**src/rtl/router_pkg.sv**
```systemverilog
// Shared definitions for the mesh router.
// Contents:
//   DATA_WIDTH, NUM_IN    - packet width and number of router input ports
//   PORT_* / PORT_*_OH    - port indices and their one-hot encodings; the same
//                           one-hot values select the routing stage direction
//   HDR_*                 - packet header field bit positions
//   state_t               - output register occupancy state
package router_pkg;

  localparam int DATA_WIDTH = 64;
  localparam int NUM_IN     = 5;

  localparam int PORT_L  = 0;
  localparam int PORT_R  = 1;
  localparam int PORT_U  = 2;
  localparam int PORT_D  = 3;
  localparam int PORT_PE = 4;

  localparam logic [4:0] PORT_L_OH  = 5'b00001;
  localparam logic [4:0] PORT_R_OH  = 5'b00010;
  localparam logic [4:0] PORT_U_OH  = 5'b00100;
  localparam logic [4:0] PORT_D_OH  = 5'b01000;
  localparam logic [4:0] PORT_PE_OH = 5'b10000;

  // Header layout (most significant bits of the packet).
  localparam int HDR_DIR_X     = 62;
  localparam int HDR_DIR_Y     = 61;
  localparam int HDR_HOP_MSB   = 60;
  localparam int HDR_HOP_LSB   = 57;
  localparam int HDR_SRC_X_MSB = 56;
  localparam int HDR_SRC_X_LSB = 53;
  localparam int HDR_SRC_Y_MSB = 52;
  localparam int HDR_SRC_Y_LSB = 49;

  typedef enum logic {
    ST_EMPTY = 1'b0,
    ST_FULL  = 1'b1
  } state_t;

endpackage

```
**src/rtl/rr_arbiter5.sv**
```systemverilog
// Combinational five-way round-robin picker.
// Ports:
//   req[4:0] - request vector
//   ptr[2:0] - index (0..4) with highest priority this cycle
//   gnt[4:0] - one-hot winner (0 when no request)
//   idx[2:0] - encoded winner index
//   any      - at least one request is present
// The search order is ptr, ptr+1, ... wrapping modulo 5.
module rr_arbiter5 (
  input  logic [4:0] req,
  input  logic [2:0] ptr,
  output logic [4:0] gnt,
  output logic [2:0] idx,
  output logic       any
);

  logic [4:0] w_rot;  // req rotated so that bit0 is the ptr position
  logic [2:0] w_off;  // offset of the first set bit in w_rot

  function automatic logic [2:0] wrap5(input logic [3:0] v);
    return (v >= 4'd5) ? 3'(v - 4'd5) : v[2:0];
  endfunction

  always_comb begin
    case (ptr)
      3'd1:    w_rot = {req[0],   req[4:1]};
      3'd2:    w_rot = {req[1:0], req[4:2]};
      3'd3:    w_rot = {req[2:0], req[4:3]};
      3'd4:    w_rot = {req[3:0], req[4]};
      default: w_rot = req;
    endcase
  end

  always_comb begin
    w_off = 3'd0;
    any   = 1'b0;
    for (int k = 4; k >= 0; k--) begin
      if (w_rot[k]) begin
        w_off = 3'(k);
        any   = 1'b1;
      end
    end
  end

  assign idx = wrap5({1'b0, ptr} + {1'b0, w_off});

  always_comb begin
    gnt = '0;
    for (int i = 0; i < 5; i++) begin
      gnt[i] = any && (idx == 3'(i));
    end
  end

endmodule

```
**src/rtl/output_port_arbiter.sv**
```systemverilog
// Per-output-port arbiter of the mesh router.
// Ports:
//   clk, reset_n - clock, asynchronous active-low reset
//   reqIn        - requests from the five inputs (bit0=L .. bit4=PE)
//   dataIn       - packets, slice i = dataIn[i*DATA_WIDTH +: DATA_WIDTH]
//   grantOut     - one-hot grant pulse, same cycle as the winning request
//   outValid     - output register holds a packet
//   outData      - packet presented downstream
//   outReady     - downstream accepts outData this cycle
//   pktCount     - packets handed downstream since reset (wrapping)
//   dbgState     - current occupancy state
// Handshake: a transfer happens on every rising edge where valid and ready
// are both high; the producer keeps valid and data stable until that edge,
// and ready while valid is low has no effect. The same rule governs the
// reqIn/grantOut pair: a request stays asserted with stable data until the
// cycle in which it is granted.
module output_port_arbiter #(
  parameter int DATA_WIDTH = router_pkg::DATA_WIDTH,
  parameter int NUM_IN     = router_pkg::NUM_IN,
  parameter int CNT_WIDTH  = 16
) (
  input  logic                         clk,
  input  logic                         reset_n,
  input  logic [NUM_IN-1:0]            reqIn,
  input  logic [NUM_IN*DATA_WIDTH-1:0] dataIn,
  output logic [NUM_IN-1:0]            grantOut,
  output logic                         outValid,
  output logic [DATA_WIDTH-1:0]        outData,
  input  logic                         outReady,
  output logic [CNT_WIDTH-1:0]         pktCount,
  output router_pkg::state_t           dbgState
);
  import router_pkg::*;

  state_t                r_state;
  state_t                w_state_nxt;
  logic [2:0]            r_ptr;
  logic [DATA_WIDTH-1:0] r_data;
  logic [CNT_WIDTH-1:0]  r_cnt;

  logic [NUM_IN-1:0]     w_gnt;
  logic [2:0]            w_idx;
  logic                  w_any;
  logic                  w_drain;
  logic                  w_can_accept;
  logic                  w_grant;
  logic [2:0]            w_ptr_nxt;
  logic [DATA_WIDTH-1:0] w_win_data;

  rr_arbiter5 u_rr (
    .req (reqIn),
    .ptr (r_ptr),
    .gnt (w_gnt),
    .idx (w_idx),
    .any (w_any)
  );

  assign outValid     = (r_state == ST_FULL);
  assign w_drain      = outValid & outReady;
  // A slot is free when empty, or when the held packet leaves this edge.
  assign w_can_accept = (r_state == ST_EMPTY) | w_drain;
  assign w_grant      = w_can_accept & w_any;
  assign w_ptr_nxt    = (w_idx == 3'd4) ? 3'd0 : w_idx + 3'd1;

  // reset_n gates the pulse so nothing pops while the port is held in reset.
  assign grantOut = w_gnt & {NUM_IN{w_grant & reset_n}};

  always_comb begin
    w_win_data = '0;
    for (int i = 0; i < NUM_IN; i++) begin
      if (w_gnt[i]) w_win_data = dataIn[i*DATA_WIDTH +: DATA_WIDTH];
    end
  end

  always_comb begin
    w_state_nxt = r_state;
    case (r_state)
      ST_EMPTY: if (w_grant) w_state_nxt = ST_FULL;
      ST_FULL: begin
        if (w_grant)      w_state_nxt = ST_FULL;
        else if (w_drain) w_state_nxt = ST_EMPTY;
      end
      default: w_state_nxt = ST_EMPTY;
    endcase
  end

  always_ff @(posedge clk or negedge reset_n) begin
    if (!reset_n) r_state <= ST_EMPTY;
    else          r_state <= w_state_nxt;
  end

  always_ff @(posedge clk or negedge reset_n) begin
    if (!reset_n) begin
      r_data <= '0;
      r_ptr  <= 3'd0;
      r_cnt  <= '0;
    end else begin
      // On a drain without refill outData keeps its stale value.
      if (w_grant) begin
        r_data <= w_win_data;
        r_ptr  <= w_ptr_nxt;
      end
      if (w_drain) r_cnt <= r_cnt + {{(CNT_WIDTH-1){1'b0}}, 1'b1};
    end
  end

  assign outData  = r_data;
  assign pktCount = r_cnt;
  assign dbgState = r_state;

endmodule
```
**config.mk**
```make
export PLATFORM = ihp-sg13g2
export DESIGN_NAME = output_port_arbiter
export DESIGN_NICKNAME = d
export VERILOG_FILES = /design/src/rtl/router_pkg.sv /design/src/rtl/rr_arbiter5.sv /design/src/rtl/output_port_arbiter.sv
export SDC_FILE = /design/constraint.sdc
export NUM_CORES = 1
export LEC_CHECK = 0
export BUFFER_PORTS_ARGS = -buffer_cell sg13g2_buf_1
export CORE_UTILIZATION = 35
export DETAILED_ROUTE_END_ITERATION = 12
export PLACE_DENSITY = 0.69
export SLEW_MARGIN = 20
export SYNTH_ARGS = -nofsm -noshare
export SYNTH_HDL_FRONTEND = slang
export SYNTH_SLANG_ARGS = --single-unit
```
**constraint.sdc**
```tcl
create_clock -name clk -period 2.4 [get_ports clk]
set_input_delay 0.48 -clock clk [delete_from_list [all_inputs] [get_ports clk]]
set_output_delay 0.48 -clock clk [all_outputs]
set_load 0.01 [all_outputs]
```
### After elaboration in Yosys (flattened, before gate mapping)

Cells that the tools add are included.

* register bits after elaboration: 84
* bits of input ports: 328

* $add $sub $neg: 4
* $lt $le $gt $ge: 1
* eq/ne operators: 8
* muxes and demuxes: 22
* bitwise gates (word level): 6
* reduce and logical (&&, ||, !) cells: 6

Operators by type and width (number)
* $mux 64: 5
* $mux 3: 7
* $pmux 5 s4: 1
* $add 16x1->16 const B: 1
* $eq 3x2->1 const B: 4
* $mux 1: 8
* $eq 3x1->1 const B: 2
* $eq 3x3->1 const B: 2
* $and 5x5->5: 1
* $logic_and 1x1->1: 5
* $add 3x3->4: 1
* $ge 4x3->1 const B: 1
* $add 3x1->3 const B: 1
* $and 1x1->1: 3
* $logic_not 3->1: 1
* $sub 3x3->3 const B: 1
* $pmux 1 s2: 1
* $not 1->1: 1
* $or 1x1->1: 1

### Logic depth before layout (Yosys ltp)

* depth after elaboration: 17
* mapped depth: 17

### By module

A second synthesis with hierarchy kept.

* cell total of the unflattened synthesis: 928
* area total of the unflattened synthesis: 11829.7 um2

By module, submodules not included
* output_port_arbiter: times used 1, cells an instance 799, area an instance 10405.6 um2
* rr_arbiter5: times used 1, cells an instance 129, area an instance 1424.1 um2

### Least setup slack after synthesis

Ideal clock, no wire load.

* kind: input port to output port
* start: input port reqIn[4]
* end: output port grantOut[0]
* arrival: 2.032 ns
* data required time: 1.920 ns
* path slack: -0.112 ns
* stages on the path: 15
* cells stage by stage: buf_1 -> mux2_1 -> and2_1 -> or3_1 -> buf_1 -> nand3_1 -> and4_1 -> buf_2 -> a21oi_1 -> nand2b_1 -> o21ai_1 -> buf_2 -> buf_8 -> buf_2 -> and4_1

* word-level cells in the longest chain between the ends: 12
* elaborated cells between the ends (all ways): 20
* those cells by class: 2 x add/sub; 1 x order compare; 12 x mux; 3 x bitwise; 2 x reduce/logical

Ends and longest elaborated chain
* start, declared: RTL line output_port_arbiter.sv:24 `input logic [NUM_IN-1:0] reqIn,`
* $pmux 5 s4 (*): RTL line rr_arbiter5.sv:25 `case (ptr)`
* $mux 3 (5 in series): RTL line rr_arbiter5.sv:38 `if (w_rot[k]) begin`
* $add 3x3->4: RTL line rr_arbiter5.sv:45 `assign idx = wrap5({1'b0, ptr} + {1'b0, w_off});`
* $ge 4x3->1 or $sub 3x3->3 (tied branches): RTL line rr_arbiter5.sv:21 `return (v >= 4'd5) ? 3'(v - 4'd5) : v[2:0];`
* $mux 3: RTL line rr_arbiter5.sv:21
* $logic_not 3->1: RTL line rr_arbiter5.sv:50 `gnt[i] = any && (idx == 3'(i));`
* $logic_and 1x1->1: RTL line rr_arbiter5.sv:50
* $and 5x5->5 (*): RTL line output_port_arbiter.sv:66 `assign grantOut = w_gnt & {NUM_IN{w_grant & reset_n}};`
* end, declared: RTL line output_port_arbiter.sv:26 `output logic [NUM_IN-1:0] grantOut,`

Every way passes the cells marked *; elsewhere a longest branch is shown, timed or not.

### Final worst setup path

* start: register r_ptr[1]
* end: output port grantOut[2]

* word-level cells in the longest chain between the ends: 13
* elaborated cells between the ends (all ways): 24
* those cells by class: 2 x add/sub; 1 x order compare; 5 x eq/ne; 12 x mux; 3 x bitwise; 1 x reduce/logical

Ends and longest elaborated chain
* start, declared: RTL line output_port_arbiter.sv:37 `logic [2:0] r_ptr;`
* start signal, assigned: RTL line output_port_arbiter.sv:101 `r_ptr <= w_ptr_nxt;`
* $eq 3x3->1 (tied with other cells): RTL line rr_arbiter5.sv:25
* $pmux 5 s4: RTL line rr_arbiter5.sv:25
* $mux 3 (5 in series): RTL line rr_arbiter5.sv:38
* $add 3x3->4: RTL line rr_arbiter5.sv:45
* $ge 4x3->1 or $sub 3x3->3 (tied branches): RTL line rr_arbiter5.sv:21
* $mux 3: RTL line rr_arbiter5.sv:21
* $eq 3x2->1: RTL line rr_arbiter5.sv:50
* $logic_and 1x1->1: RTL line rr_arbiter5.sv:50
* $and 5x5->5 (*): RTL line output_port_arbiter.sv:66

Marked as above.

==> qor.json <==
{
  "ctsRootBufferMaster": {"value": "buf_8"},
  "yosys_most_used_dff": {"value": "dfrbpq_1"},
  "number_of_unique_standard_cell_types_used_by_synthesis": {"value": 33},
  "timing.critical_path.required": {"value": 1.92, "unit": "ns"},
  "endpoint_kind": {"value": "primary output"},
  "cts.sinks": {"value": 84},
  "tritoncts": {"value": "built"},
  "vias": {"value": 9975},
  "yosysSeqAreaShare": {"value": 29.1, "unit": "%"},
  "synthesized_netlist_cell_count": {"value": 1014},
  "timing.critical_path.slowest_cell_delay": {"value": 0.21, "unit": "ns"},
  "fp-row-count": {"value": 52},
  "drv_slew": {"value": 0},
  "setup.reg_to_reg.worst_slack": {"value": -0.04, "unit": "ns"},
  "worst-slew-pin-transition": {"value": 0.263, "unit": "ns"},
  "fin_hold_ws": {"value": 0.286, "unit": "ns"},
  "detail_route.drc_violations": {"value": 0},
  "antennaDiodeCount": {"value": 0},
  "fill_cells": {"value": 2354},
  "cts_buffer_depth": {"value": 2},
  "layout-drive-gt1-share": {"value": 8.85, "unit": "%"},
  "grt_setup_unrepaired": {"value": "yes"},
  "fmaxAchievable": {"value": 383, "unit": "MHz"},
  "flow.area_growth_from_synthesis": {"value": 41.0, "unit": "%"},
  "finalSetupViolations": {"value": 15},
  "grt_util_all_layers": {"value": 11.0, "unit": "%"},
  "worst_slew_margin_rel": {"value": 89.5, "unit": "%"},
  "netlist.top_cell.by_area": {"value": "dfrbpq_1"},
  "taps": {"value": 0},
  "placedCellCount": {"value": 1563},
  "synth_top_area_share": {"value": 29.1, "unit": "%"},
  "max_cap_violations": {"value": 0},
  "totalNegativeSetupSlack": {"value": -1.21, "unit": "ns"},
  "fp.dieH": {"value": 236, "unit": "µm"},
  "syn-cell-area": {"value": 14100, "unit": "µm²"},
  "hold_viol_final": {"value": 0},
  "worst-r2r-cell-count": {"value": 19},
  "cp_top_family": {"value": "simple AND/OR/NAND/NOR gates"},
  "finalWorstPathRequiredPeriod": {"value": 2.61, "unit": "ns"},
  "post-route-period-util": {"value": 109, "unit": "%"},
  "ys_warn_count": {"value": 1},
  "via_per_inst": {"value": 6.09},
  "failed_checks": {"value": "max-fanout violations, negative setup slack"},
  "max_fanout_violation_count": {"value": 1},
  "worstReg2RegEnd": {"value": "outData[26]"},
  "dr.first_iter.drc_count": {"value": 715},
  "grt_pass1_wl": {"value": 71.5, "unit": "mm"},
  "post_synth_most_frequent_cells": {"value": "nand4_1, dfrbpq_1, nand2_1, buf_1, nand3_1"},
  "crit_arrival": {"value": 2.13, "unit": "ns"},
  "number_of_global_route_vias_before_repair": {"value": 10107},
  "mapped_nets": {"value": 1342},
  "final.setup.worst_slack": {"value": -0.212, "unit": "ns"},
  "critPathLaunchType": {"value": "flop"},
  "holdCritPathClass": {"value": "reg -> reg"},
  "finalNetCount": {"value": 1956},
  "grt_ovf": {"value": 0},
  "run_status": {"value": "finished, violations left"},
  "cp_max_fo": {"value": 7},
  "starting_utilization_of_the_core_area": {"value": 35.8, "unit": "%"},
  "grt_max_degree": {"value": 17},
  "clk_pin_slew": {"value": 0.03, "unit": "ns"},
  "htree_num_levels": {"value": 4},
  "cpMaxStageDelayCell": {"value": "dfrbpq_2"},
  "postRouteWirelength": {"value": 49.3, "unit": "mm"},
  "hold-path-endpoint": {"value": "pktCount[15]"},
  "io_pins": {"value": 415},
  "fp.dieArea": {"value": 55700, "unit": "µm²"},
  "worst_path_most_repeated_cell": {"value": "buf_2"},
  "startpoint_of_the_tightest_hold_check_path": {"value": "pktCount[15]"},
  "chipWidth": {"value": 236, "unit": "µm"},
  "holdPathStages": {"value": 1},
  "post_layout_nonfiller_instances": {"value": 1638},
  "crit_path_cell_trace": {"value": "nor2_2 -> xnor2_1 -> a221oi_1 -> buf_2 -> buf_8 -> a221oi_1 -> or3_1 -> buf_1 -> nand3_1 -> nand2b_1 -> o21ai_1 -> buf_2 -> and4_1 -> buf_2"},
  "wire_per_inst": {"value": 30.1, "unit": "µm"},
  "io_buffers": {"value": 414},
  "hold_buffers": {"value": 0},
  "dp.final_hpwl": {"value": 41.1, "unit": "mm"},
  "netlist_top_cells_area": {"value": "dfrbpq_1, nand4_1, mux2_1, a221oi_1, a22oi_1"},
  "mean_syn_cell_area": {"value": 13.9, "unit": "µm²"},
  "yosys_register_bits": {"value": 84},
  "dominant_cell_by_count_in_the_synthesized_netlist": {"value": "nand4_1"},
  "critPathBufInv": {"value": 5},
  "final_antenna_net_count": {"value": 0},
  "firstDrtPassIters": {"value": 5},
  "grt_antenna_before_repair": {"value": 0},
  "clock_latency": {"value": 0.29, "unit": "ns"},
  "routabilityCongestion": {"value": 0.584},
  "crit_type": {"value": "reg -> out"},
  "finalClockSkew": {"value": 0.00295, "unit": "ns"},
  "cts-buffers-inserted": {"value": 17},
  "coreArea": {"value": 39400, "unit": "µm²"},
  "timing.rr.start": {"value": "r_ptr[0]"}
}
[kinds of logic (layout without fill, tap and decap cells)]
| kind of cell | count (synthesis) | after routing | share of synthesized area (%) |
|---|---|---|---|
| flip-flops | 84 | 84 | 29.1 |
| multiplexers | 72 | 72 | 9.24 |
| AO/OA/AOI/OAI | 162 | 162 | 14.0 |
| AND/OR/NAND/NOR | 481 | 481 | 32.4 |
| buffers and inverters | 195 | 819 | 13.2 |
| XOR/XNOR | 20 | 20 | 2.05 |
[final cells by class]
class | instances | area (µm²) | area share, %
clock inverter | 12 | 65.3 | 0.328
inverter | 70 | 386 | 1.94
clock buffer | 17 | 749 | 3.76
sequential | 84 | 4120 | 20.7
multi-input combinational | 735 | 8220 | 41.3
timing repair buffer | 720 | 6380 | 32.0
[worst reg2reg max path: cells and delay by family, from the launching register on]
family | cells | stage delay, ns
AND/OR/NAND/NOR | 5 | 0.75
buffers and inverters | 9 | 0.84
flip-flops | 1 | 0.21
AO/OA/AOI/OAI | 4 | 0.33
multiplexers | 1 | 0.16
[per-stage QoR]
stage / utilization, % / worst slack, ns / cell area, µm²
after floorplan: - / 0.00110 / 14200
after global placement: 45.9 / -0.130 / 18100
after detailed placement: 45.9 / -0.244 / 18100
after CTS: 48.7 / -0.173 / 19200
after global routing: 50.5 / -0.364 / 19900
final: 50.5 / -0.212 / 19900
[state kept, by name, summed over array words and instances, names as in the netlist]
signal / count
dbgState: 1
outData: 64
pktCount: 16
r_ptr: 3
[how the worst max path moves through the flow]
| stage | startpoint | to | slack, ns | depth (start not counted) |
|---|---|---|---|---|
| final | r_ptr[1] | grantOut[2] | -0.21 | 14 |
| after global routing | r_ptr[1] | grantOut[3] | -0.36 | 14 |
| after CTS | r_ptr[2] | grantOut[0] | -0.17 | 14 |
| after detailed placement | reqIn[0] | outData[27] | -0.24 | 15 |
| after global placement | reqIn[1] | outData[8] | -0.13 | 17 |
| after floorplan | reqIn[1] | grantOut[0] | 0.001 | 14 |
[routing by layer]
| layer | GRT usage [%] | up-vias | wire length (µm) |
|---|---|---|---|
| Metal5 | 0 | - | 5 |
| Metal4 | 0.0546 | 2 | 1620 |
| Metal3 | 18.4 | 303 | 22900 |
| Metal2 | 26.3 | 4647 | 24800 |
| Metal1 | - | 5023 | - |
[layout by cell type (no fill, tap or decap), types with 3 or more instances in the layout]
cell	n
nand3_1	75
nand3b_1	12
nor2_2	3
buf_8	33
nor2_1	9
nand2_1	81
a21oi_1	8
and2_1	69
nor4_2	3
buf_2	50
xor2_1	6
and4_1	5
nand2b_1	71
dfrbpq_1	81
or4_1	3
inv_1	81
a21oi_2	5
and3_1	3
a21o_1	3
a221oi_1	69
dfrbpq_2	3
buf_16	28
mux2_1	71
a22oi_1	65
nand4_1	135
buf_1	614
o21ai_1	12
buf_4	12
xnor2_1	14
[what timing repair did]
| item | in CTS | in global routing |
|---|---|---|
| setup buffers | 26 | 30 |
| pin swaps | 16 | 145 |
| gates resized for setup | 29 | 57 |
| endpoints found under the setup margin | 56 | 69 |
| endpoints found under the hold margin | 0 | 0 |
| cloned | 0 | 0 |
Power is not shown: default switching activity piles up to over one toggle a cycle in this logic, so the estimate is an artifact.
